[config.mk]
export PLATFORM = ihp-sg13g2
export DESIGN_NAME = wb_project_select
export DESIGN_NICKNAME = d
export VERILOG_FILES = /design/src/rtl/wb_project_select_pkg.sv /design/src/rtl/wb_reg_slave.sv /design/src/rtl/wb_project_select.sv
export SDC_FILE = /design/constraint.sdc
export NUM_CORES = 1
export LEC_CHECK = 0
export ABC_AREA = 1
export BUFFER_PORTS_ARGS = -buffer_cell sg13g2_buf_2
export CORE_UTILIZATION = 33
export CTS_CLUSTER_DIAMETER = 200
export DETAILED_ROUTE_END_ITERATION = 16
export PLACE_DENSITY = 0.54
export SETUP_SLACK_MARGIN = 0.2
export SLEW_MARGIN = 20
export SYNTH_ARGS = -nofsm -noshare
export SYNTH_HDL_FRONTEND = slang
export SYNTH_HIERARCHICAL = 1
export SYNTH_SLANG_ARGS = --single-unit
export TNS_END_PERCENT = 10
[constraint.sdc]
create_clock -name wb_clk_i -period 2.2 [get_ports wb_clk_i]
set_clock_uncertainty 0.15 [all_clocks]
set_input_delay 0.22 -clock wb_clk_i [delete_from_list [all_inputs] [get_ports wb_clk_i]]
set_output_delay 0.22 -clock wb_clk_i [all_outputs]
set_load 0.05 [all_outputs]
[src/rtl/wb_project_select_pkg.sv]
// Shared definitions for the Wishbone project selector.
// Holds register offsets, the ID constant, CTRL/STATUS field positions,
// the selector FSM state type and a byte-lane merge helper.
package wb_project_select_pkg;

    // Register offsets, decoded from wbs_adr_i[3:2]
    localparam logic [1:0] REG_CTRL   = 2'd0;
    localparam logic [1:0] REG_GUARD  = 2'd1;
    localparam logic [1:0] REG_STATUS = 2'd2;
    localparam logic [1:0] REG_ID     = 2'd3;

    localparam logic [31:0] ID_VALUE = 32'h5052_4A53;

    // CTRL field positions
    localparam int CTRL_IDX_LSB   = 0;
    localparam int CTRL_EN_BIT    = 8;
    localparam int CTRL_IRQEN_BIT = 9;

    // STATUS field positions
    localparam int STAT_CUR_LSB  = 0;
    localparam int STAT_ON_BIT   = 8;
    localparam int STAT_BUSY_BIT = 9;
    localparam int STAT_INV_BIT  = 10;
    localparam int STAT_CNT_LSB  = 16;

    typedef enum logic [1:0] {
        ST_OFF   = 2'd0,
        ST_DRAIN = 2'd1,
        ST_ON    = 2'd2
    } state_t;

    // Replace only the bytes whose lane-enable bit is set.
    function automatic logic [31:0] byte_merge(input logic [31:0] old_v,
                                               input logic [31:0] new_v,
                                               input logic [3:0]  sel);
        logic [31:0] merged;
        for (int b = 0; b < 4; b++) begin
            merged[b*8 +: 8] = sel[b] ? new_v[b*8 +: 8] : old_v[b*8 +: 8];
        end
        return merged;
    endfunction

endpackage

[src/rtl/wb_reg_slave.sv]
// Wishbone register slave for the project selector.
// Decodes the 16-byte window, generates a one-cycle ack, performs byte-lane
// writes to CTRL/GUARD and registers the read data alongside the ack.
// Ports:
//   i_clk, i_rst_n               clock, async active-low reset
//   i_cyc, i_stb, i_we, i_sel,   Wishbone request
//   i_adr, i_dat
//   o_ack, o_dat                 Wishbone response (o_dat is 0 whenever o_ack is 0)
//   i_status                     STATUS word supplied by the selector FSM
//   o_idx, o_enable, o_irq_en    CTRL fields
//   o_guard                      GUARD register
//   o_ctrl_chg                   one-cycle pulse after a CTRL commit that changed idx or enable
//
// Handshake: a request is cyc & stb & in-window & ~ack. It is answered by
// ack on the next edge for exactly one cycle; writes commit on that same
// edge. Because ack masks the request, ack never stays high two cycles.
module wb_reg_slave
    import wb_project_select_pkg::*;
#(
    parameter logic [31:0] BASE_ADDR   = 32'h3000_0000,
    parameter logic [7:0]  RESET_GUARD = 8'd4
) (
    input  logic        i_clk,
    input  logic        i_rst_n,
    input  logic        i_cyc,
    input  logic        i_stb,
    input  logic        i_we,
    input  logic [3:0]  i_sel,
    input  logic [31:0] i_adr,
    input  logic [31:0] i_dat,
    output logic        o_ack,
    output logic [31:0] o_dat,
    input  logic [31:0] i_status,
    output logic [3:0]  o_idx,
    output logic        o_enable,
    output logic        o_irq_en,
    output logic [7:0]  o_guard,
    output logic        o_ctrl_chg
);

    logic        r_ack;
    logic [31:0] r_dat;
    logic [3:0]  r_idx;
    logic        r_enable;
    logic        r_irq_en;
    logic [7:0]  r_guard;
    logic        r_ctrl_chg;

    logic        w_hit;
    logic        w_req;
    logic [1:0]  w_off;
    logic [31:0] w_ctrl_rd;
    logic [31:0] w_ctrl_new;
    logic [31:0] w_guard_new;
    logic [31:0] w_rd_data;
    logic        w_unused;

    assign w_hit = (i_adr[31:4] == BASE_ADDR[31:4]);
    assign w_req = i_cyc & i_stb & ~r_ack & w_hit;
    assign w_off = i_adr[3:2];

    always_comb begin
        w_ctrl_rd = '0;
        w_ctrl_rd[CTRL_IDX_LSB +: 4] = r_idx;
        w_ctrl_rd[CTRL_EN_BIT]       = r_enable;
        w_ctrl_rd[CTRL_IRQEN_BIT]    = r_irq_en;
    end

    assign w_ctrl_new  = byte_merge(w_ctrl_rd, i_dat, i_sel);
    assign w_guard_new = byte_merge({24'd0, r_guard}, i_dat, i_sel);

    // Bits that have no storage behind them
    assign w_unused = ^{i_adr[1:0], w_ctrl_new[31:10], w_ctrl_new[7:4], w_guard_new[31:8]};

    always_comb begin
        w_rd_data = '0;
        case (w_off)
            REG_CTRL:   w_rd_data = w_ctrl_rd;
            REG_GUARD:  w_rd_data = {24'd0, r_guard};
            REG_STATUS: w_rd_data = i_status;
            REG_ID:     w_rd_data = ID_VALUE;
            default:    w_rd_data = '0;
        endcase
    end

    always_ff @(posedge i_clk or negedge i_rst_n) begin
        if (!i_rst_n) begin
            r_ack      <= 1'b0;
            r_dat      <= '0;
            r_idx      <= '0;
            r_enable   <= 1'b0;
            r_irq_en   <= 1'b0;
            r_guard    <= RESET_GUARD;
            r_ctrl_chg <= 1'b0;
        end else begin
            r_ack      <= w_req;
            r_dat      <= '0;
            r_ctrl_chg <= 1'b0;
            if (w_req) begin
                if (!i_we) begin
                    r_dat <= w_rd_data;
                end else begin
                    case (w_off)
                        REG_CTRL: begin
                            r_idx      <= w_ctrl_new[CTRL_IDX_LSB +: 4];
                            r_enable   <= w_ctrl_new[CTRL_EN_BIT];
                            r_irq_en   <= w_ctrl_new[CTRL_IRQEN_BIT];
                            // irq_en alone is not a target change
                            r_ctrl_chg <= (w_ctrl_new[CTRL_IDX_LSB +: 4] != r_idx) ||
                                          (w_ctrl_new[CTRL_EN_BIT] != r_enable);
                        end
                        REG_GUARD: r_guard <= w_guard_new[7:0];
                        default: ;  // STATUS and ID are read-only
                    endcase
                end
            end
        end
    end

    assign o_ack      = r_ack;
    assign o_dat      = r_dat;
    assign o_idx      = r_idx;
    assign o_enable   = r_enable;
    assign o_irq_en   = r_irq_en;
    assign o_guard    = r_guard;
    assign o_ctrl_chg = r_ctrl_chg;

endmodule

[src/rtl/wb_project_select.sv]
// Project selector: enables exactly one wrapped project at a time, with a
// programmable all-zero guard interval between deselecting one project and
// selecting the next.
// Ports:
//   wb_clk_i, wb_rst_n      clock, async active-low reset
//   wbs_*                   Wishbone slave (CTRL, GUARD, STATUS, ID)
//   active_o                one-hot project enable, all-zero outside ON
//   irq_o                   one-cycle pulse when a switch completes (if irq_en)
// The FSM state is visible through STATUS.on / STATUS.busy.
module wb_project_select
    import wb_project_select_pkg::*;
#(
    parameter int          NUM_PROJECTS = 8,
    parameter logic [31:0] BASE_ADDR    = 32'h3000_0000,
    parameter logic [7:0]  RESET_GUARD  = 8'd4
) (
    input  logic                    wb_clk_i,
    input  logic                    wb_rst_n,
    input  logic                    wbs_cyc_i,
    input  logic                    wbs_stb_i,
    input  logic                    wbs_we_i,
    input  logic [3:0]              wbs_sel_i,
    input  logic [31:0]             wbs_adr_i,
    input  logic [31:0]             wbs_dat_i,
    output logic                    wbs_ack_o,
    output logic [31:0]             wbs_dat_o,
    output logic [NUM_PROJECTS-1:0] active_o,
    output logic                    irq_o
);

    logic [3:0]  w_idx;
    logic        w_enable;
    logic        w_irq_en;
    logic [7:0]  w_guard;
    logic        w_ctrl_chg;
    logic        w_idx_ok;
    logic        w_valid;
    logic [31:0] w_status;

    state_t      r_state,        w_state_nxt;
    logic [7:0]  r_counter,      w_counter_nxt;
    logic [3:0]  r_cur_idx,      w_cur_idx_nxt;
    logic [15:0] r_switch_count, w_switch_count_nxt;
    logic        r_irq,          w_irq_nxt;
    logic [NUM_PROJECTS-1:0] w_active;

    wb_reg_slave #(
        .BASE_ADDR   (BASE_ADDR),
        .RESET_GUARD (RESET_GUARD)
    ) u_regs (
        .i_clk      (wb_clk_i),
        .i_rst_n    (wb_rst_n),
        .i_cyc      (wbs_cyc_i),
        .i_stb      (wbs_stb_i),
        .i_we       (wbs_we_i),
        .i_sel      (wbs_sel_i),
        .i_adr      (wbs_adr_i),
        .i_dat      (wbs_dat_i),
        .o_ack      (wbs_ack_o),
        .o_dat      (wbs_dat_o),
        .i_status   (w_status),
        .o_idx      (w_idx),
        .o_enable   (w_enable),
        .o_irq_en   (w_irq_en),
        .o_guard    (w_guard),
        .o_ctrl_chg (w_ctrl_chg)
    );

    assign w_idx_ok = ({28'd0, w_idx} < NUM_PROJECTS);
    assign w_valid  = w_enable & w_idx_ok;

    always_comb begin
        w_status = '0;
        w_status[STAT_CUR_LSB +: 4]  = r_cur_idx;
        w_status[STAT_ON_BIT]        = (r_state == ST_ON);
        w_status[STAT_BUSY_BIT]      = (r_state == ST_DRAIN);
        w_status[STAT_INV_BIT]       = w_enable & ~w_idx_ok;
        w_status[STAT_CNT_LSB +: 16] = r_switch_count;
    end

    always_ff @(posedge wb_clk_i or negedge wb_rst_n) begin
        if (!wb_rst_n) begin
            r_state        <= ST_OFF;
            r_counter      <= '0;
            r_cur_idx      <= '0;
            r_switch_count <= '0;
            r_irq          <= 1'b0;
        end else begin
            r_state        <= w_state_nxt;
            r_counter      <= w_counter_nxt;
            r_cur_idx      <= w_cur_idx_nxt;
            r_switch_count <= w_switch_count_nxt;
            r_irq          <= w_irq_nxt;
        end
    end

    always_comb begin
        w_state_nxt        = r_state;
        w_counter_nxt      = r_counter;
        w_cur_idx_nxt      = r_cur_idx;
        w_switch_count_nxt = r_switch_count;
        w_irq_nxt          = 1'b0;
        case (r_state)
            ST_OFF: begin
                if (w_valid) begin
                    w_state_nxt   = ST_DRAIN;
                    w_counter_nxt = w_guard;
                end
            end
            ST_DRAIN: begin
                // A change of target restarts the guard interval; an
                // invalid target abandons the switch altogether.
                if (!w_valid) begin
                    w_state_nxt   = ST_OFF;
                    w_counter_nxt = '0;
                end else if (w_ctrl_chg) begin
                    w_counter_nxt = w_guard;
                end else if (r_counter == 8'd0) begin
                    w_state_nxt        = ST_ON;
                    w_cur_idx_nxt      = w_idx;
                    w_switch_count_nxt = r_switch_count + 16'd1;
                    w_irq_nxt          = w_irq_en;
                end else begin
                    w_counter_nxt = r_counter - 8'd1;
                end
            end
            ST_ON: begin
                if (w_ctrl_chg) begin
                    if (w_valid) begin
                        w_state_nxt   = ST_DRAIN;
                        w_counter_nxt = w_guard;
                    end else begin
                        w_state_nxt   = ST_OFF;
                    end
                end
            end
            default: w_state_nxt = ST_OFF;
        endcase
    end

    always_comb begin
        w_active = '0;
        if (r_state == ST_ON) begin
            for (int i = 0; i < NUM_PROJECTS; i++) begin
                w_active[i] = (r_cur_idx == i[3:0]);
            end
        end
    end

    assign active_o = w_active;
    assign irq_o    = r_irq;

endmodule

* Yosys cells after proc, flatten, opt, wreduce, memory -nomap -nowiden
Cells that the tools add are included.
** Cells by class
- Add/subtract/negate cells :: 2
- Magnitude comparators :: 1
- Equal/unequal tests :: 20
- Mux-type cells :: 26
- Bitwise gates (word level) :: 8
- Reductions and logical operators :: 12
** Operators with widths (number)
- $pmux W32 S4 :: 1
- $mux W32 :: 2
- $mux W8 :: 6
- $eq A28 B26 Y1 const B :: 1
- $pmux W8 S3 :: 1
- $add A16 B1 Y16 const B :: 1
- $eq A4 B3 Y1 const B :: 4
- $reduce_and A4 Y1 :: 4
- $mux W2 :: 5
- $mux W1 :: 9
- $eq A4 B2 Y1 const B :: 2
- $logic_not A8 Y1 :: 1
- $sub A8 B1 Y8 const B :: 1
- $eq A2 B2 Y1 const B :: 3
- $ne A3 B3 Y1 const B :: 2
- $pmux W2 S3 :: 1
- $reduce_and A3 Y1 :: 2
- $and A1 B1 Y1 :: 5
- $eq A2 B1 Y1 const B :: 2
- $eq A4 B1 Y1 const B :: 1
- $logic_not A2 Y1 :: 2
- $logic_not A4 Y1 :: 1
- $lt A4 B4 Y1 const B :: 1
- $mux W4 :: 1
- 7 further kinds :: 10
** Word-level totals
- Register bits after elaboration :: 79
- Bits of input ports :: 73
- Output and inout port bits :: 42
- Logic and storage cells :: 81

* Logic depth before layout (Yosys ltp)
- Depth in word-level cells :: 6
- Depth in mapped cells :: 11
- Gate-level depth less buffers :: 10

* Modules after synthesis
Netlist, hierarchy kept.
** By module, submodules not included
- wb_reg_slave :: times used 1, cells each 259, area each 4370.7 sq um, sequential area each 2351.5 sq um
- wb_project_select :: times used 1, cells each 191, area each 3022.6 sq um, sequential area each 1518.7 sq um

* Worst setup path after synthesis
OpenSTA, ideal clock, no wires.
- Kind :: reg2out
- Start point :: register r_state[1]
- End point :: output port active_o[2]
- Data arrival time :: 1.132 ns
- Data required time :: 1.830 ns
- Path slack :: 0.698 ns
- Cell stages (with the launch flop) :: 5
- Path buffers :: 0
- Path through :: dfrbpq_1 -> inv_4 -> nor2_1 -> nand2_1 -> nor4_1
** Between the ends
- Word-level cells in the longest chain between the ends :: 2
** Ends and longest elaborated chain
- from (decl) :: RTL line wb_project_select.sv:40 : state_t r_state, w_state_nxt;
- from (signal assigned) :: RTL line wb_project_select.sv:89 : r_state <= w_state_nxt;
- $eq A2 B2 Y1
- via w_status[8] :: RTL line wb_project_select.sv:38 : logic [31:0] w_status;
- $mux W8 :: RTL line wb_project_select.sv:143 : if (r_state == ST_ON) begin
- to (decl) :: RTL line wb_project_select.sv:27 : output logic [NUM_PROJECTS-1:0] active_o,
The timed path passes the listed nets, and every way through them passes these cells.

* Worst setup path after layout
- Start point :: register u_regs.r_enable, in the netlist u_regs/o_enable
- End point :: register r_switch_count[2]
** Between the ends
- Word-level cells in the longest chain between the ends :: 2
** Ends and longest elaborated chain
- from (decl) :: RTL line wb_reg_slave.sv:44 : logic r_enable;
- from (signal assigned) :: RTL line wb_reg_slave.sv:106 : r_enable <= w_ctrl_new[CTRL_EN_BIT];
- $and A1 B1 Y1 :: RTL line wb_project_select.sv:70 : assign w_valid = w_enable & w_idx_ok;
- $reduce_and A4 Y1 (no line)
- to (signal assigned) :: RTL line wb_project_select.sv:92 : r_switch_count <= w_switch_count_nxt;
- to (decl) :: RTL line wb_project_select.sv:43 : logic [15:0] r_switch_count, w_switch_count_nxt;
Every way passes these cells.
A chain may end at the register's enable or synchronous reset.

==> results.sh <==
export IMPL_vias=3408
export IMPL_ys_seq_elements=79
export IMPL_critPathMostFrequentCell="sg13g2_nand2_2"
export IMPL_global_route_wire_length_before_repair_mm=22.9
export IMPL_die_height_um=185
export IMPL_core_mm2=0.0220
export IMPL_hold_buffers=11
export IMPL_timing_critical_path_from="u_regs/o_enable"
export IMPL_hp_class="in -> reg"
export IMPL_layout_commonest_cell="sg13g2_buf_2"
export IMPL_std_cell_rows=39
export IMPL_overflow=0
export IMPL_drt_drc_violations_left=0
export IMPL_place_detailed_hpwl_mm=11.4
export IMPL_final_min_period_over_clock_period=0.751
export IMPL_area_growth_from_synthesis_to_final_layout_pct=24.9
export IMPL_netlist_instances=450
export IMPL_critPathLaunchType="flip-flop"
export IMPL_peakVddDrop_v=0.0389
export IMPL_finalSetupViolCount=0
export IMPL_gp_congestion=0.548
export IMPL_largest_net_degree_at_the_start_of_global_routing=17
export IMPL_setup_total_negative_slack_ns=0
export IMPL_dieWidth_um=185
export IMPL_fmax_mhz=605
export IMPL_synth_seq_area_share=0.523
export IMPL_worstPathRequired_ns=2.22
export IMPL_cts_root_buffer_cell="sg13g2_buf_8"
export IMPL_r2r_start="u_regs/o_enable"
export IMPL_clk_path_buf_depth=2
export IMPL_dieArea_mm2=0.0341
export IMPL_viasPerCell=5.74
export IMPL_start_util=0.336
export IMPL_number_of_max_fanout_violations_in_the_final_report=1
export IMPL_worst_hold_startpoint="wbs_sel_i[0]"
export IMPL_cpPeakStageDelay_ns=0.24
export IMPL_setup_reg_to_reg_worst_slack_ns=0.55
export IMPL_final_cell_count_no_fill=594
export IMPL_finalCriticalPeriod_ns=1.65
export IMPL_number_of_cells_in_the_design_after_placement=564
export IMPL_rsz0062_at_grt="no"
export IMPL_layout_drive_gt1_share=0.300
export IMPL_netlist_area_mm2=0.00739
export IMPL_clk_latency_worst_skew_pair_ns=0.29
export IMPL_first_pass_iters=4
export IMPL_clock_sinks=79
export IMPL_slew_headroom=0.884
export IMPL_nWellTaps=0
export IMPL_p_leak_nw=851
export IMPL_syn_mean_instance_area_um2=16.4
export IMPL_crit_path_end_kind="flip-flop"
export IMPL_yosys_cell_types_count=29
export IMPL_cts_resized=0
export IMPL_post_layout_util=0.420
export IMPL_worst_slew_pin_slew_ns=0.292
export IMPL_cts_tree="built"
export IMPL_most_frequent_cells_in_the_layout="sg13g2_buf_2, sg13g2_dfrbpq_1, sg13g2_nand2_1"
export IMPL_critical_path_arrival_ns=1.67
export IMPL_status="finished with violations"
export IMPL_cts_setup_buffers=0
export IMPL_ant_nets=0
export IMPL_antennaDiodeCount=0
export IMPL_cp_cell_sequence="nand2_2 > nor2_2 > nand2_2 > nor3_2 > nand3_1 > buf_1 > nand2b_2 > nor2b_2 > xor2_1"
export IMPL_cts_htree_levels=4
export IMPL_number_of_buffers_added_on_ports=88
export IMPL_fin_nets=668
export IMPL_first_global_vias=3549
export IMPL_multi_input_comb_area_mm2=0.00298
export IMPL_avgRoutedWirePerCell_um=24.0
export IMPL_wirelength_mm=14.3
export IMPL_path_class="reg -> reg"
export IMPL_crit_slowest_cell="sg13g2_dfrbpq_1"
export IMPL_cts_buffers_inserted=17
export IMPL_failed_checks="fanout limit"
export IMPL_final_hold_viol_count=0
export IMPL_max_cap_violations=0
export IMPL_clock_pin_slew_worst_setup_and_hold_paths_ns=0.03
export IMPL_drt_first_iter_violations=148
export IMPL_critPathMaxFanout=8
export IMPL_ys_warnings_count=4
export IMPL_initial_antenna_violation_count=0
export IMPL_power_per_cell_area_mw_per_mm2=389
export IMPL_sequential_cell_area_in_the_final_layout_mm2=0.00387
export IMPL_final_max_slew_violation_count=0
export IMPL_filler_cell_count=1350
export IMPL_io_pins=115
export IMPL_gr_usage_all_layers=0.0585
==> state kept, by name (all words and copies together), names as in the netlist, 2 cells and up <==
| register | count |
|---|---|
| u_regs/o_dat | 32 |
| r_switch_count | 16 |
| r_state | 2 |
| r_cur_idx | 4 |
| u_regs/o_idx | 4 |
| u_regs/o_guard | 8 |
| r_counter | 8 |
==> power by group <==
part | internal, mW | total, mW | switching, mW
logic | 0.0508 | 0.117 | 0.0661
clock network | 1.09 | 1.54 | 0.447
registers | 1.94 | 1.94 | 0.0000000116
==> stage by stage <==
stage | hold WS [ns] | power [mW] | worst slack (ns) | area (um^2)
2_1_floorplan | 0.110 | 2.00 | 0.698 | 7450
3_3_place_gp | 0.132 | 2.06 | 0.569 | 8280
3_5_place_dp | 0.132 | 2.07 | 0.534 | 8280
4_1_cts | 0.00232 | 3.62 | 0.526 | 9220
5_1_grt | 0.0113 | 3.69 | 0.403 | 9230
6_report | 0.0124 | 3.60 | 0.547 | 9230
==> synthesized netlist by cell type (all sizes together) <==
cell type / n / area [um^2]
nand3: 15 / 136
nor3: 29 / 386
nand2b: 2 / 29.0
nor2b: 9 / 96.2
nor4: 5 / 54.4
inv: 56 / 316
nand2: 82 / 642
nor2: 56 / 504
dfrbpq: 79 / 3870
xor2: 2 / 29.0
nand4: 22 / 240
xnor2: 20 / 290
nand3b: 1 / 12.7
o21ai: 29 / 263
a21oi: 13 / 145
tielo: 1 / 7.26
mux2: 2 / 36.3
a22oi: 11 / 119
buf: 16 / 216
==> worst paths after layout <==
| path | endpoint | cells past startpoint |
|---|---|---|
| max | r_switch_count[2] | 9 |
| min | u_regs/o_ctrl_chg | 3 |
| max reg2reg | r_switch_count[2] | 9 |
| min reg2reg | u_regs/o_guard[2] | 2 |
| max in group asynchronous | u_regs/o_dat[25] | 5 |
| min in group asynchronous | u_regs/o_dat[16] | 2 |
==> critical path, delay by kind of cell (launching register included) <==
family	cells	cell delay [ns]
and+or+nand+nor	7	0.83
DFF	1	0.24
buffers and inverters	1	0.22
xor gates and xnor gates	1	0.09
==> cell type report <==
| type | instances | share of cell area |
|---|---|---|
| clock buffer | 17 | 0.0812 |
| clock inverter | 1 | 0.000590 |
| inverter | 56 | 0.0342 |
| sequential | 79 | 0.419 |
| multi-input combinational | 298 | 0.323 |
| tie | 9 | 0.00707 |
| timing repair buffer | 134 | 0.135 |
==> kinds of logic (layout without fill, tap and decap cells) <==
logic type / after synthesis / count (layout) / share of synthesized area
simple gates: 221 / 221 / 0.284
flops: 79 / 79 / 0.523
buf+inv: 72 / 208 / 0.0719
compound gates: 53 / 53 / 0.0714
xor+xnor: 22 / 22 / 0.0432
mux: 2 / 2 / 0.00491
other cells: 1 / 9 / 0.000982
==> layer usage <==
metal	global-route usage	up-vias	wire [um]
Metal1	-	1819	-
Metal4	0	2	382
Metal5	0	-	0
Metal3	0.0909	70	6210
Metal2	0.149	1517	7680
No activity file was read; power rests on OpenSTA's default activity.
